==> src/rtl/lf_adc_pkg.sv <==
// Shared widths, defaults and handshake state encoding for the LF ADC power detector.
package lf_adc_pkg;

    localparam int unsigned ADC_W            = 12;
    localparam int unsigned DEF_SAMPLE_DIV   = 1024;
    localparam int unsigned DEF_AVG_SHIFT    = 4;
    localparam int unsigned DEF_HOLD_SAMPLES = 4096;

    typedef enum logic [1:0] {
        PK_IDLE,
        PK_CLEAR,
        PK_ACK
    } pk_state_t;

endpackage

==> src/rtl/lf_adc_chan_filter.sv <==
// One power channel: sample capture, exponential averager and decaying peak hold.
module lf_adc_chan_filter
    import lf_adc_pkg::*;
#(
    parameter int unsigned AVG_SHIFT    = DEF_AVG_SHIFT,
    parameter int unsigned HOLD_SAMPLES = DEF_HOLD_SAMPLES
) (
    input  logic             clk,
    input  logic             rst_n,
    input  logic             s_valid,
    input  logic             clear,
    input  logic [ADC_W-1:0] sample,
    output logic [ADC_W-1:0] avg,
    output logic [ADC_W-1:0] peak
);

    localparam int unsigned ACC_W  = ADC_W + AVG_SHIFT;
    localparam int unsigned HOLD_W = $clog2(HOLD_SAMPLES + 1);

    logic [ADC_W-1:0]  s_q;
    logic              upd_q;
    logic [ACC_W-1:0]  acc_q, acc_d;
    logic [ADC_W-1:0]  peak_q, peak_d;
    logic [HOLD_W-1:0] hold_q, hold_d;

    // acc settles at most at 4095 * 2^k, so the top ADC_W bits never wrap
    always_comb begin
        acc_d = acc_q - (acc_q >> AVG_SHIFT) + ACC_W'(s_q);
    end

    // A clear beats a coincident update; the discarded sample never reaches the peak
    always_comb begin
        peak_d = peak_q;
        hold_d = hold_q;
        if (clear) begin
            peak_d = '0;
            hold_d = '0;
        end else if (upd_q) begin
            if (s_q > peak_q) begin
                peak_d = s_q;
                hold_d = '0;
            end else if (hold_q == HOLD_W'(HOLD_SAMPLES - 1)) begin
                peak_d = s_q;
                hold_d = '0;
            end else begin
                hold_d = hold_q + HOLD_W'(1);
            end
        end
    end

    always_ff @(posedge clk) begin
        if (!rst_n) begin
            s_q    <= '0;
            upd_q  <= 1'b0;
            acc_q  <= '0;
            peak_q <= '0;
            hold_q <= '0;
        end else begin
            if (s_valid) begin
                s_q <= sample;
            end
            upd_q <= s_valid;
            if (upd_q) begin
                acc_q <= acc_d;
            end
            peak_q <= peak_d;
            hold_q <= hold_d;
        end
    end

    assign avg  = acc_q[ACC_W-1 -: ADC_W];
    assign peak = peak_q;

endmodule

==> src/rtl/lf_adc_power_detect.sv <==
// Forward/reverse power detector: sample divider, peak-clear handshake and two channel filters.
module lf_adc_power_detect
    import lf_adc_pkg::*;
#(
    parameter int unsigned SAMPLE_DIV   = DEF_SAMPLE_DIV,
    parameter int unsigned AVG_SHIFT    = DEF_AVG_SHIFT,
    parameter int unsigned HOLD_SAMPLES = DEF_HOLD_SAMPLES
) (
    input  logic             clock,
    input  logic             reset_n,
    input  logic [ADC_W-1:0] ain1,
    input  logic [ADC_W-1:0] ain2,
    input  logic             pk_detect_reset,
    output logic             pk_detect_ack,
    output logic             sample_stb,
    output logic [ADC_W-1:0] fwd_avg,
    output logic [ADC_W-1:0] rev_avg,
    output logic [ADC_W-1:0] fwd_peak,
    output logic [ADC_W-1:0] rev_peak
);

    localparam int unsigned DIV_W = $clog2(SAMPLE_DIV);

    logic [DIV_W-1:0] div_q, div_d;
    logic             div_tc;
    logic             stb_q;
    pk_state_t        state_q, state_d;
    logic             ack_q;
    logic             clear_c;

    always_comb begin
        div_tc = (div_q == DIV_W'(SAMPLE_DIV - 1));
        div_d  = div_tc ? '0 : div_q + DIV_W'(1);
    end

    // Clear fires on entry to CLEAR so the peaks already read 0 while in CLEAR
    always_comb begin
        state_d = state_q;
        clear_c = 1'b0;
        case (state_q)
            PK_IDLE: begin
                if (pk_detect_reset) begin
                    state_d = PK_CLEAR;
                    clear_c = 1'b1;
                end
            end
            PK_CLEAR: state_d = PK_ACK;
            PK_ACK: begin
                if (!pk_detect_reset) begin
                    state_d = PK_IDLE;
                end
            end
            default: state_d = PK_IDLE;
        endcase
    end

    always_ff @(posedge clock) begin
        if (!reset_n) begin
            div_q   <= '0;
            stb_q   <= 1'b0;
            state_q <= PK_IDLE;
            ack_q   <= 1'b0;
        end else begin
            div_q   <= div_d;
            stb_q   <= div_tc;
            state_q <= state_d;
            ack_q   <= (state_d == PK_ACK);
        end
    end

    assign sample_stb    = stb_q;
    assign pk_detect_ack = ack_q;

    lf_adc_chan_filter #(
        .AVG_SHIFT   (AVG_SHIFT),
        .HOLD_SAMPLES(HOLD_SAMPLES)
    ) u_fwd (
        .clk    (clock),
        .rst_n  (reset_n),
        .s_valid(stb_q),
        .clear  (clear_c),
        .sample (ain1),
        .avg    (fwd_avg),
        .peak   (fwd_peak)
    );

    lf_adc_chan_filter #(
        .AVG_SHIFT   (AVG_SHIFT),
        .HOLD_SAMPLES(HOLD_SAMPLES)
    ) u_rev (
        .clk    (clock),
        .rst_n  (reset_n),
        .s_valid(stb_q),
        .clear  (clear_c),
        .sample (ain2),
        .avg    (rev_avg),
        .peak   (rev_peak)
    );

endmodule

==> config.mk <==
export PLATFORM = ihp-sg13g2
export DESIGN_NAME = lf_adc_power_detect
export DESIGN_NICKNAME = d
export VERILOG_FILES = /design/src/rtl/lf_adc_pkg.sv /design/src/rtl/lf_adc_chan_filter.sv /design/src/rtl/lf_adc_power_detect.sv
export SDC_FILE = /design/constraint.sdc
export NUM_CORES = 1
export LEC_CHECK = 0
export BUFFER_PORTS_ARGS = -buffer_cell sg13g2_buf_2
export CORE_MARGIN = 20
export CORE_UTILIZATION = 35
export CTS_BUF_LIST = sg13g2_buf_8
export CTS_CLUSTER_SIZE = 4
export DETAILED_ROUTE_END_ITERATION = 7
export PLACE_DENSITY = 0.49
export SYNTH_ARGS = -nofsm -noshare
export SYNTH_HDL_FRONTEND = slang
export SYNTH_HIERARCHICAL = 1
export SYNTH_SLANG_ARGS = --single-unit
==> constraint.sdc <==
create_clock -name clock -period 3.1 [get_ports clock]
set_input_delay 0.62 -clock clock [delete_from_list [all_inputs] [get_ports clock]]
set_output_delay 0.62 -clock clock [all_outputs]
set_load 0.01 [all_outputs]
==> impl_metrics.ini, run 1 <==
[status]
status = finished, violations left
failed_checks = max-fanout violations

[power_and_ir_drop]
pwr-share-seq_pct = 54.2
p_total_mw = 3.92
powerDensity_nw_per_um2 = 213
power_leakage_nw = 1690
p_int_mw = 3.30
p_switching_mw = 0.617
peakVddDrop_uv = 4010
swShare_pct = 15.8
comb_power_share_pct = 1.6
clkPwrFrac_pct = 44.2

[floorplan]
taps = 0
top_level_ports = 77
die_w_um = 254
start_util_pct = 36.2
die_height_um = 254
core-area_sq_um = 44400
rows = 55
die_area_sq_um = 64600

[worst_setup_path]
r2r_cells = 16
crit_arrival_ps = 2960
rr_endpoint = u_fwd/acc_q[12]$_SDFFE_PN0P_
cp_common_cell = a221oi_1
cp_slowest_cell = dfrbpq_1
rrSetupSlack_ps = 320
critPathMaxStageDelay_ps = 260
r2r-start = u_fwd/s_q[1]$_SDFFE_PN0P_
crit_chain = xor2_1, xor2_1, o21ai_1, a221oi_1, a221oi_1, a21oi_1, a21oi_2, nand2_2, a221oi_1, buf_1, a21oi_1, a221oi_1, buf_2, buf_1, nand4_1, nand4_1
crit_path_end_kind = register
critPathRequiredTime_ps = 3280
cp_max_fo = 7
start_kind = register
path_class = register to register

[placement]
io_buffers = 76
dp_slack_ps = 159
post-dp-hpwl_um = 24900
gp_congestion = 0.474

[timing]
slew_violations = 0
clock_skew_ps = 6.12
setup_slack_ps = 317
rsz0062_at_grt = false
setup_tns_ps = 0
final-setup-viol-count = 0
max_freq_mhz = 359
fin_crit_ps = 2780
tightest_slew_ps = 386
relSlewSlack_pct = 84.6
drv_fanout = 1
hold_violations = 0
fin_crit_sh_pct = 89.8

[final_layout]
finalNetCount = 1406
layout-drive-gt1-share_pct = 9.61
most-common-layout-cells = dfrbpq_1 (121), tiehi (121), nand2_1 (119)
diodes = 0
syn_to_final_growth_pct = 14.4

[clocking]
insertion_delay_ps = 300
cts_tree = built
cts_buffers = 49
clkTransAtPathRegs_ps = 30
clock-sinks = 121
clockBufferDepth = 3
htreeDepth = 5
root_buffer = buf_8

[synthesis]
ys_seq_elements = 121
syn-cell-area_sq_um = 16100
avgSynthCellArea_sq_um = 13.6
synth_area_leaders = dfrbpq_1 (37%), a21oi_1 (6.6%), nand2b_1 (5.9%)
netlist_instances = 1183
yosysTopAreaCellShare_pct = 36.9
synth.distinct_cells = 32
seq_area_frac_synth_pct = 36.9
synth_warnings = 5
synth_largest_area_cell = dfrbpq_1

[detailed_routing]
first_pass_iters = 4
vias_per_cell = 5.67
drtAntennaViolNets = 0
wl_per_cell_um = 23.3
drc = 0
routed_wl_um = 32200
vias = 7846
initialDrtViolationCount = 367

[global_routing]
grt_use_total_pct = 6.69
antenna_found_initial = 0
grt_overflow = 0
grt_max_degree = 17
grt_pass1_vias = 8082
grt_first_pass_wirelength_um = 51100

[job]
drv_cap = 0

[worst_hold_path]
hold_end = u_rev/hold_q[12]$_SDFFE_PP0P_
hold_path.class = register to register
hold_start = u_rev/hold_q[12]$_SDFFE_PP0P_
min_path_cells = 1
[cell usage after synthesis]
cell and number:
dfrbpq_1 121, nand3b_1 13, nand2_2 2, nor4_1 6, buf_2 2, xor2_1 48, inv_1 34, a221oi_1 16
and2_1 22, a21o_1 26, nand2b_1 105, nor2_1 108, buf_8 4, buf_1 113, and3_1 8, nand2_1 119
a21oi_2 2, mux2_1 16, nor2b_1 46, mux2_2 1, o21ai_1 68, or2_1 10, xnor2_1 64, and4_1 8
a22oi_1 12, tiehi 3, and4_2 1, a21oi_1 117, nand4_1 26, nand3_1 38, buf_4 2, nor3_1 22
[metal layers]
metal | vias to the layer above | GRT usage, % | wire [um]
Metal1 | 4291 | - | -
Metal2 | 3490 | 15.2 | 16400
Metal3 | 65 | 11.9 | 15500
Metal4 | 0 | 0 | 287
Metal5 | - | 0 | 0
[cell families after synthesis]
logic type                Yosys count  share of synthesized area, %
muxes                              17                          1.93
buffers and inverters             155                          7.14
other                               3                         0.136
AOI/OAI and AO/OA                 241                          15.0
and+or+nand+nor                   534                          28.8
xor gates and xnor gates          112                          10.1
DFF                               121                          36.9
[flip-flops by register name (all words and copies together), names as in the netlist]
| register | count |
|---|---|
| div_q | 10 |
| u_rev/acc_q | 16 |
| u_fwd/upd_q | 1 |
| u_rev/hold_q | 13 |
| sample_stb | 1 |
| u_rev/upd_q | 1 |
| u_fwd/peak | 12 |
| u_fwd/hold_q | 13 |
| u_fwd/acc_q | 16 |
| u_rev/s_q | 12 |
| u_rev/peak | 12 |
| state_q | 2 |
| u_fwd/s_q | 12 |
[cell type report]
| class | count | area (sq um) |
|---|---|---|
| repair buffers | 148 | 1220 |
| multi-input cells | 904 | 8960 |
| tie cells | 121 | 878 |
| inverters | 34 | 185 |
| clock buffers | 49 | 1160 |
| flip-flops and latches | 121 | 5930 |
| fillers | 2855 | 26000 |
| clock inverters | 7 | 38.1 |
[power groups by stage]
| stage | Sequential, mW | Combinational [mW] | Clock [mW] |
|---|---|---|---|
| after floorplan | 2.14 | 0.0364 | 0 |
| after global placement | 2.14 | 0.0627 | 0 |
| after detailed placement | 2.14 | 0.0621 | 0 |
| after CTS | 2.12 | 0.0624 | 1.76 |
| after global routing | 2.12 | 0.0734 | 1.85 |
| final | 2.12 | 0.0627 | 1.73 |
[worst max path at each step]
stage                                        end                        start  cells past startpoint
global route        u_rev/acc_q[14]$_SDFFE_PN0P_    u_rev/s_q[1]$_SDFFE_PN0P_                     15
floorplan           u_fwd/acc_q[14]$_SDFFE_PN0P_  u_fwd/acc_q[5]$_SDFFE_PN0P_                     16
global placement    u_rev/acc_q[12]$_SDFFE_PN0P_    u_rev/s_q[1]$_SDFFE_PN0P_                     14
finish              u_fwd/acc_q[12]$_SDFFE_PN0P_    u_fwd/s_q[1]$_SDFFE_PN0P_                     16
detailed placement  u_rev/acc_q[14]$_SDFFE_PN0P_    u_rev/s_q[1]$_SDFFE_PN0P_                     14
CTS                 u_rev/acc_q[14]$_SDFFE_PN0P_    u_rev/s_q[1]$_SDFFE_PN0P_                     14
[per-stage QoR]
step | instance area [sq um] | hold slack [ps] | instances | util (%)
6_report | 18400 | 273 | 1384 | 41.3
5_1_grt | 18400 | 287 | 1384 | 41.3
4_1_cts | 18300 | 277 | 1381 | 41.3
3_5_place_dp | 17100 | 269 | 1325 | 38.6
3_3_place_gp | 17100 | 267 | 1325 | 38.6
2_1_floorplan | 16900 | 257 | 1301 | -
[critical path: cells and delay by family, from the launching register on]
kind | cells | cell delay (ps)
and+or+nand+nor | 3 | 330
DFF | 1 | 260
buffers and inverters | 3 | 390
AOI/OAI and AO/OA | 8 | 1300
xor gates and xnor gates | 2 | 350
[timing repair]
item | 4_1_cts | 5_1_grt
resized for setup | 0 | 0
setup buffers | 0 | 3
endpoints found under the setup margin | 0 | 7
hold buffers | 0 | 0
Power figures use the tool's default switching activity.
==> run 2: changes to the inputs <==
--- a/config.mk
+++ b/config.mk
@@ -6,6 +6,7 @@
 export NUM_CORES = 1
 export LEC_CHECK = 0
 export BUFFER_PORTS_ARGS = -buffer_cell sg13g2_buf_2
+export CORE_ASPECT_RATIO = 0.75
 export CORE_MARGIN = 20
 export CORE_UTILIZATION = 35
 export CTS_BUF_LIST = sg13g2_buf_8
==> run 2 against run 1 <==
The run still ends with max-fanout violations unresolved. Die area rose by 0.27%. Combinational power shrank 0.6%. Critical path depth is 2 lower. Worst hold slack improved by 1.5 ps. Via count is 1.1% higher. Setup slack got worse by 79 ps. Clock-buffer cell count unchanged. Flip-flop and latch count is the same. Core utilization is 0.29 points lower. Highest routed layer is now Metal5. Register-to-register slack lost 80 ps. Largest power group unchanged. Power increased by 0.19%.
==> impl_metrics.ini, run 2 (synthesis results as in run 1) <==
[detailed_routing]
drtAntennaViolNets = 0
wl_per_cell_um = 23.9
vias_per_cell = 5.73
drc = 0
initialDrtViolationCount = 266
vias = 7935
routed_wl_um = 33100
first_pass_iters = 5

[floorplan]
die_w_um = 287
top_level_ports = 77
rows = 48
die_area_sq_um = 64800
core-area_sq_um = 44800
start_util_pct = 35.9
die_height_um = 225
taps = 0

[global_routing]
grt_pass1_vias = 8016
grt_use_total_pct = 6.76
grt_overflow = 0
grt_first_pass_wirelength_um = 51200
grt_max_degree = 17
antenna_found_initial = 0

[worst_hold_path]
hold_path.class = register to register

[placement]
gp_congestion = 0.474
io_buffers = 76
post-dp-hpwl_um = 26000

[worst_setup_path]
path_class = register to register
crit_chain = xor2_1, xor2_1, o21ai_1, a221oi_1, a221oi_1, a21oi_1, a21oi_2, nand2_2, a221oi_1, nand3_1, a221oi_1, buf_1, nand4_1, nand4_1
cp_slowest_cell = a221oi_1
start_kind = register
crit_path_end_kind = register
cp_max_fo = 8
critPathRequiredTime_ps = 3280
crit_arrival_ps = 3040
cp_common_cell = a221oi_1
critPathMaxStageDelay_ps = 280

[timing]
fin_crit_ps = 2860
relSlewSlack_pct = 85.2
fin_crit_sh_pct = 92.3
tightest_slew_ps = 370
clock_skew_ps = 7.35
final-setup-viol-count = 0
max_freq_mhz = 349
hold_violations = 0
drv_fanout = 1
slew_violations = 0
setup_tns_ps = 0

[final_layout]
layout-drive-gt1-share_pct = 9.67
diodes = 0
fin_util_pct = 41.0
most-common-layout-cells = dfrbpq_1 (121), tiehi (121), nand2_1 (119)
fillers = 2889
syn_to_final_growth_pct = 14.5
biggestRegsByFlops = u_fwd/acc_q x16, u_rev/acc_q x16
finalNetCount = 1408

[clocking]
cts_hold_buf = 0
clkTransAtPathRegs_ps = 20
root_buffer = buf_8
cts_tree = built
post_cts_resized = 0
insertion_delay_ps = 310
htreeDepth = 5
cts_setup_buffers = 0
clockBufferDepth = 3
cts_buffers = 49
clock-sinks = 121

[power_and_ir_drop]
p_total_mw = 3.92
powerDensity_nw_per_um2 = 214
power_leakage_nw = 1710
peakVddDrop_uv = 5700

[job]
drv_cap = 0

[status]
status = finished, violations left
failed_checks = max-fanout violations
==> run 2: cell types whose count changed in the layout (fill, tap and decap cells not counted), sizes merged <==
cell,change
buf,+2
==> run 2: final timing paths <==
path,start,end,slack (ps),cells after the start
min reg2reg,u_rev/hold_q[12]$_SDFFE_PP0P_,u_rev/hold_q[12]$_SDFFE_PP0P_,270,1
min,u_rev/hold_q[12]$_SDFFE_PP0P_,u_rev/hold_q[12]$_SDFFE_PP0P_,270,1
max reg2reg,u_fwd/acc_q[5]$_SDFFE_PN0P_,u_fwd/acc_q[12]$_SDFFE_PN0P_,240,14
max,u_fwd/acc_q[5]$_SDFFE_PN0P_,u_fwd/acc_q[12]$_SDFFE_PN0P_,240,14
==> run 2: power by group <==
group | total, mW | internal (mW) | switching (mW)
combinational | 0.0623 | 0.0171 | 0.0451
clock | 1.74 | 1.16 | 0.576
sequential | 2.12 | 2.12 | 0.00344
==> run 2: worst max-delay path: cells and delay by family, from the launching register on <==
family                 cells  cell delay, ps
AO/OA/AOI/OAI              7            1440
buffers and inverters      1             180
XOR/XNOR                   2             360
flip-flops                 1             260
AND/OR/NAND/NOR            4             480
==> run 2: through the flow <==
step / hold slack, ps / setup WS [ps] / instances / cell area, sq um
after floorplan: 257 / 602 / 1301 / 16900
after global placement: 270 / 321 / 1328 / 17200
after detailed placement: 270 / 233 / 1328 / 17200
after CTS: 279 / 217 / 1384 / 18400
after global routing: 285 / -8.62 / 1386 / 18400
final: 275 / 238 / 1386 / 18400
==> run 2: final cells by class <==
type | instances | area (sq um) | share of cell area (%)
multi-input cells | 904 | 8960 | 48.8
flip-flops and latches | 121 | 5930 | 32.3
inverters | 34 | 185 | 1.01
clock inverters | 7 | 38.1 | 0.207
clock buffers | 49 | 1160 | 6.29
tie cells | 121 | 878 | 4.78
repair buffers | 150 | 1230 | 6.70
==> run 2: per-layer routing <==
layer	vias to the layer above	global-route usage (%)	wire, um
Metal1	4292	-	-
Metal4	4	0	249
Metal5	-	0	37
Metal2	3563	14.1	15800
Metal3	76	13.0	17000
==> run 3: changes to the inputs <==
--- a/config.mk
+++ b/config.mk
@@ -7,7 +7,6 @@
 export LEC_CHECK = 0
 export BUFFER_PORTS_ARGS = -buffer_cell sg13g2_buf_2
 export CORE_ASPECT_RATIO = 0.75
-export CORE_MARGIN = 20
 export CORE_UTILIZATION = 35
 export CTS_BUF_LIST = sg13g2_buf_8
 export CTS_CLUSTER_SIZE = 4
==> run 3 against run 2 <==
The flow still finishes with violations (max-fanout violations). Worst hold slack gained 3.5 ps. Die area shrank 3.9%. Critical path depth up 1.
==> impl_metrics.ini, run 3 (synthesis results as in run 1) <==
[timing]
setup_tns_ps = 0
max_freq_mhz = 351
tightest_slew_ps = 445
drv_fanout = 1
slew_violations = 0
final-setup-viol-count = 0
hold_violations = 0
fin_crit_ps = 2850
relSlewSlack_pct = 82.3
clock_skew_ps = 7.64
fin_crit_sh_pct = 91.8
rsz0062_at_grt = false

[floorplan]
taps = 0
top_level_ports = 77
core-area_sq_um = 44800
die_w_um = 282
die_height_um = 220
start_util_pct = 35.9
rows = 48
die_area_sq_um = 62200

[detailed_routing]
drtAntennaViolNets = 0
first_pass_iters = 4
vias_per_cell = 5.75
vias = 7970
initialDrtViolationCount = 276
wl_per_cell_um = 24.1
drc = 0
routed_wl_um = 33400

[clocking]
clkTransAtPathRegs_ps = 30
insertion_delay_ps = 310
clockBufferDepth = 3
clock-sinks = 121
cts_buffers = 49
htreeDepth = 5
cts_hold_buf = 0
cts_tree = built
root_buffer = buf_8

[final_layout]
layout-drive-gt1-share_pct = 9.67
biggestRegsByFlops = u_fwd/acc_q x16, u_rev/acc_q x16
stdcell_area_sq_um = 18400
diodes = 0
syn_to_final_growth_pct = 14.5
finalNetCount = 1408
fin_cells = 1386
most-common-layout-cells = dfrbpq_1 (121), tiehi (121), nand2_1 (119)

[placement]
post-dp-hpwl_um = 26000
gp_congestion = 0.464
placed_cells = 1326
io_buffers = 76
post_dp_cell_area_sq_um = 17100

[status]
status = finished, violations left
failed_checks = max-fanout violations

[worst_hold_path]
min_path_cells = 1
hold_start = u_fwd/hold_q[12]$_SDFFE_PP0P_
hold_end = u_fwd/hold_q[12]$_SDFFE_PP0P_
hold_path.class = register to register

[global_routing]
grt_overflow = 0
grt_pass1_vias = 8073
antenna_found_initial = 0
grt_use_total_pct = 7.16
grt_first_pass_wirelength_um = 52000
grt_max_degree = 17

[power_and_ir_drop]
peakVddDrop_uv = 9330
p_total_mw = 3.93
powerDensity_nw_per_um2 = 214
power_leakage_nw = 1720

[worst_setup_path]
r2r-start = u_fwd/acc_q[5]$_SDFFE_PN0P_
rr_endpoint = u_fwd/acc_q[12]$_SDFFE_PN0P_
path_class = register to register
start_kind = register
crit_path_end_kind = register
r2r_cells = 15
rrSetupSlack_ps = 250
critPathRequiredTime_ps = 3280
cp_max_fo = 8
crit_arrival_ps = 3020

[job]
drv_cap = 0
[run 3: worst max path at each step]
stage	from	end	slack [ps]	cells past startpoint
2_1_floorplan	u_fwd/acc_q[5]$_SDFFE_PN0P_	u_fwd/acc_q[14]$_SDFFE_PN0P_	600	16
3_3_place_gp	u_rev/s_q[1]$_SDFFE_PN0P_	u_rev/acc_q[13]$_SDFFE_PN0P_	220	13
3_5_place_dp	u_rev/s_q[1]$_SDFFE_PN0P_	u_rev/acc_q[13]$_SDFFE_PN0P_	190	13
4_1_cts	u_rev/s_q[1]$_SDFFE_PN0P_	u_rev/acc_q[13]$_SDFFE_PN0P_	170	14
5_1_grt	u_fwd/acc_q[5]$_SDFFE_PN0P_	u_fwd/acc_q[12]$_SDFFE_PN0P_	20	15
6_report	u_fwd/acc_q[5]$_SDFFE_PN0P_	u_fwd/acc_q[12]$_SDFFE_PN0P_	250	15
[run 3: per-stage QoR]
step                      setup slack [ps]  utilization (%)  hold WS, ps
after floorplan                        602                -          257
after detailed placement               189             38.3          271
after CTS                              167             41.0          278
final                                  255             41.0          278
after global placement                 224             38.3          272
after global routing                  24.1             41.0          291
[run 3: area by class of cell]
class	instances	area, sq um
clock inverter	7	38.1
tie	121	878
fill	2868	26400
multi-input combinational	904	8960
clock buffer	49	1160
timing repair buffer	150	1230
inverter	34	185
sequential	121	5930
[run 3: critical path: stages (launching register included)]
cell and delay (ps):
dfrbpq_1 260, xor2_1 190, xor2_1 160, o21ai_1 230, a221oi_1 150, a221oi_1 270
a21oi_1 130, a21oi_2 150, nand2_2 130, a221oi_1 220, buf_2 140, a21oi_1 70
a221oi_1 220, buf_2 180, nand4_1 120, nand4_1 70
[run 3: repair_timing]
item / CTS / global route
gates resized for setup: 0 / 1
setup endpoints to repair: 0 / 7
setup buffers: 0 / 4
[run 3: routing by layer]
| layer | GRT usage, % | wire (um) | vias up |
|---|---|---|---|
| Metal1 | - | - | 4292 |
| Metal2 | 14.7 | 15700 | 3614 |
| Metal3 | 13.9 | 17500 | 64 |
| Metal4 | 0 | 245 | 0 |
| Metal5 | 0 | 0 | - |
[run 3: report_power, final]
part | switching, mW | internal (mW)
Combinational | 0.0457 | 0.0167
Sequential | 0.00355 | 2.12
Clock | 0.580 | 1.16
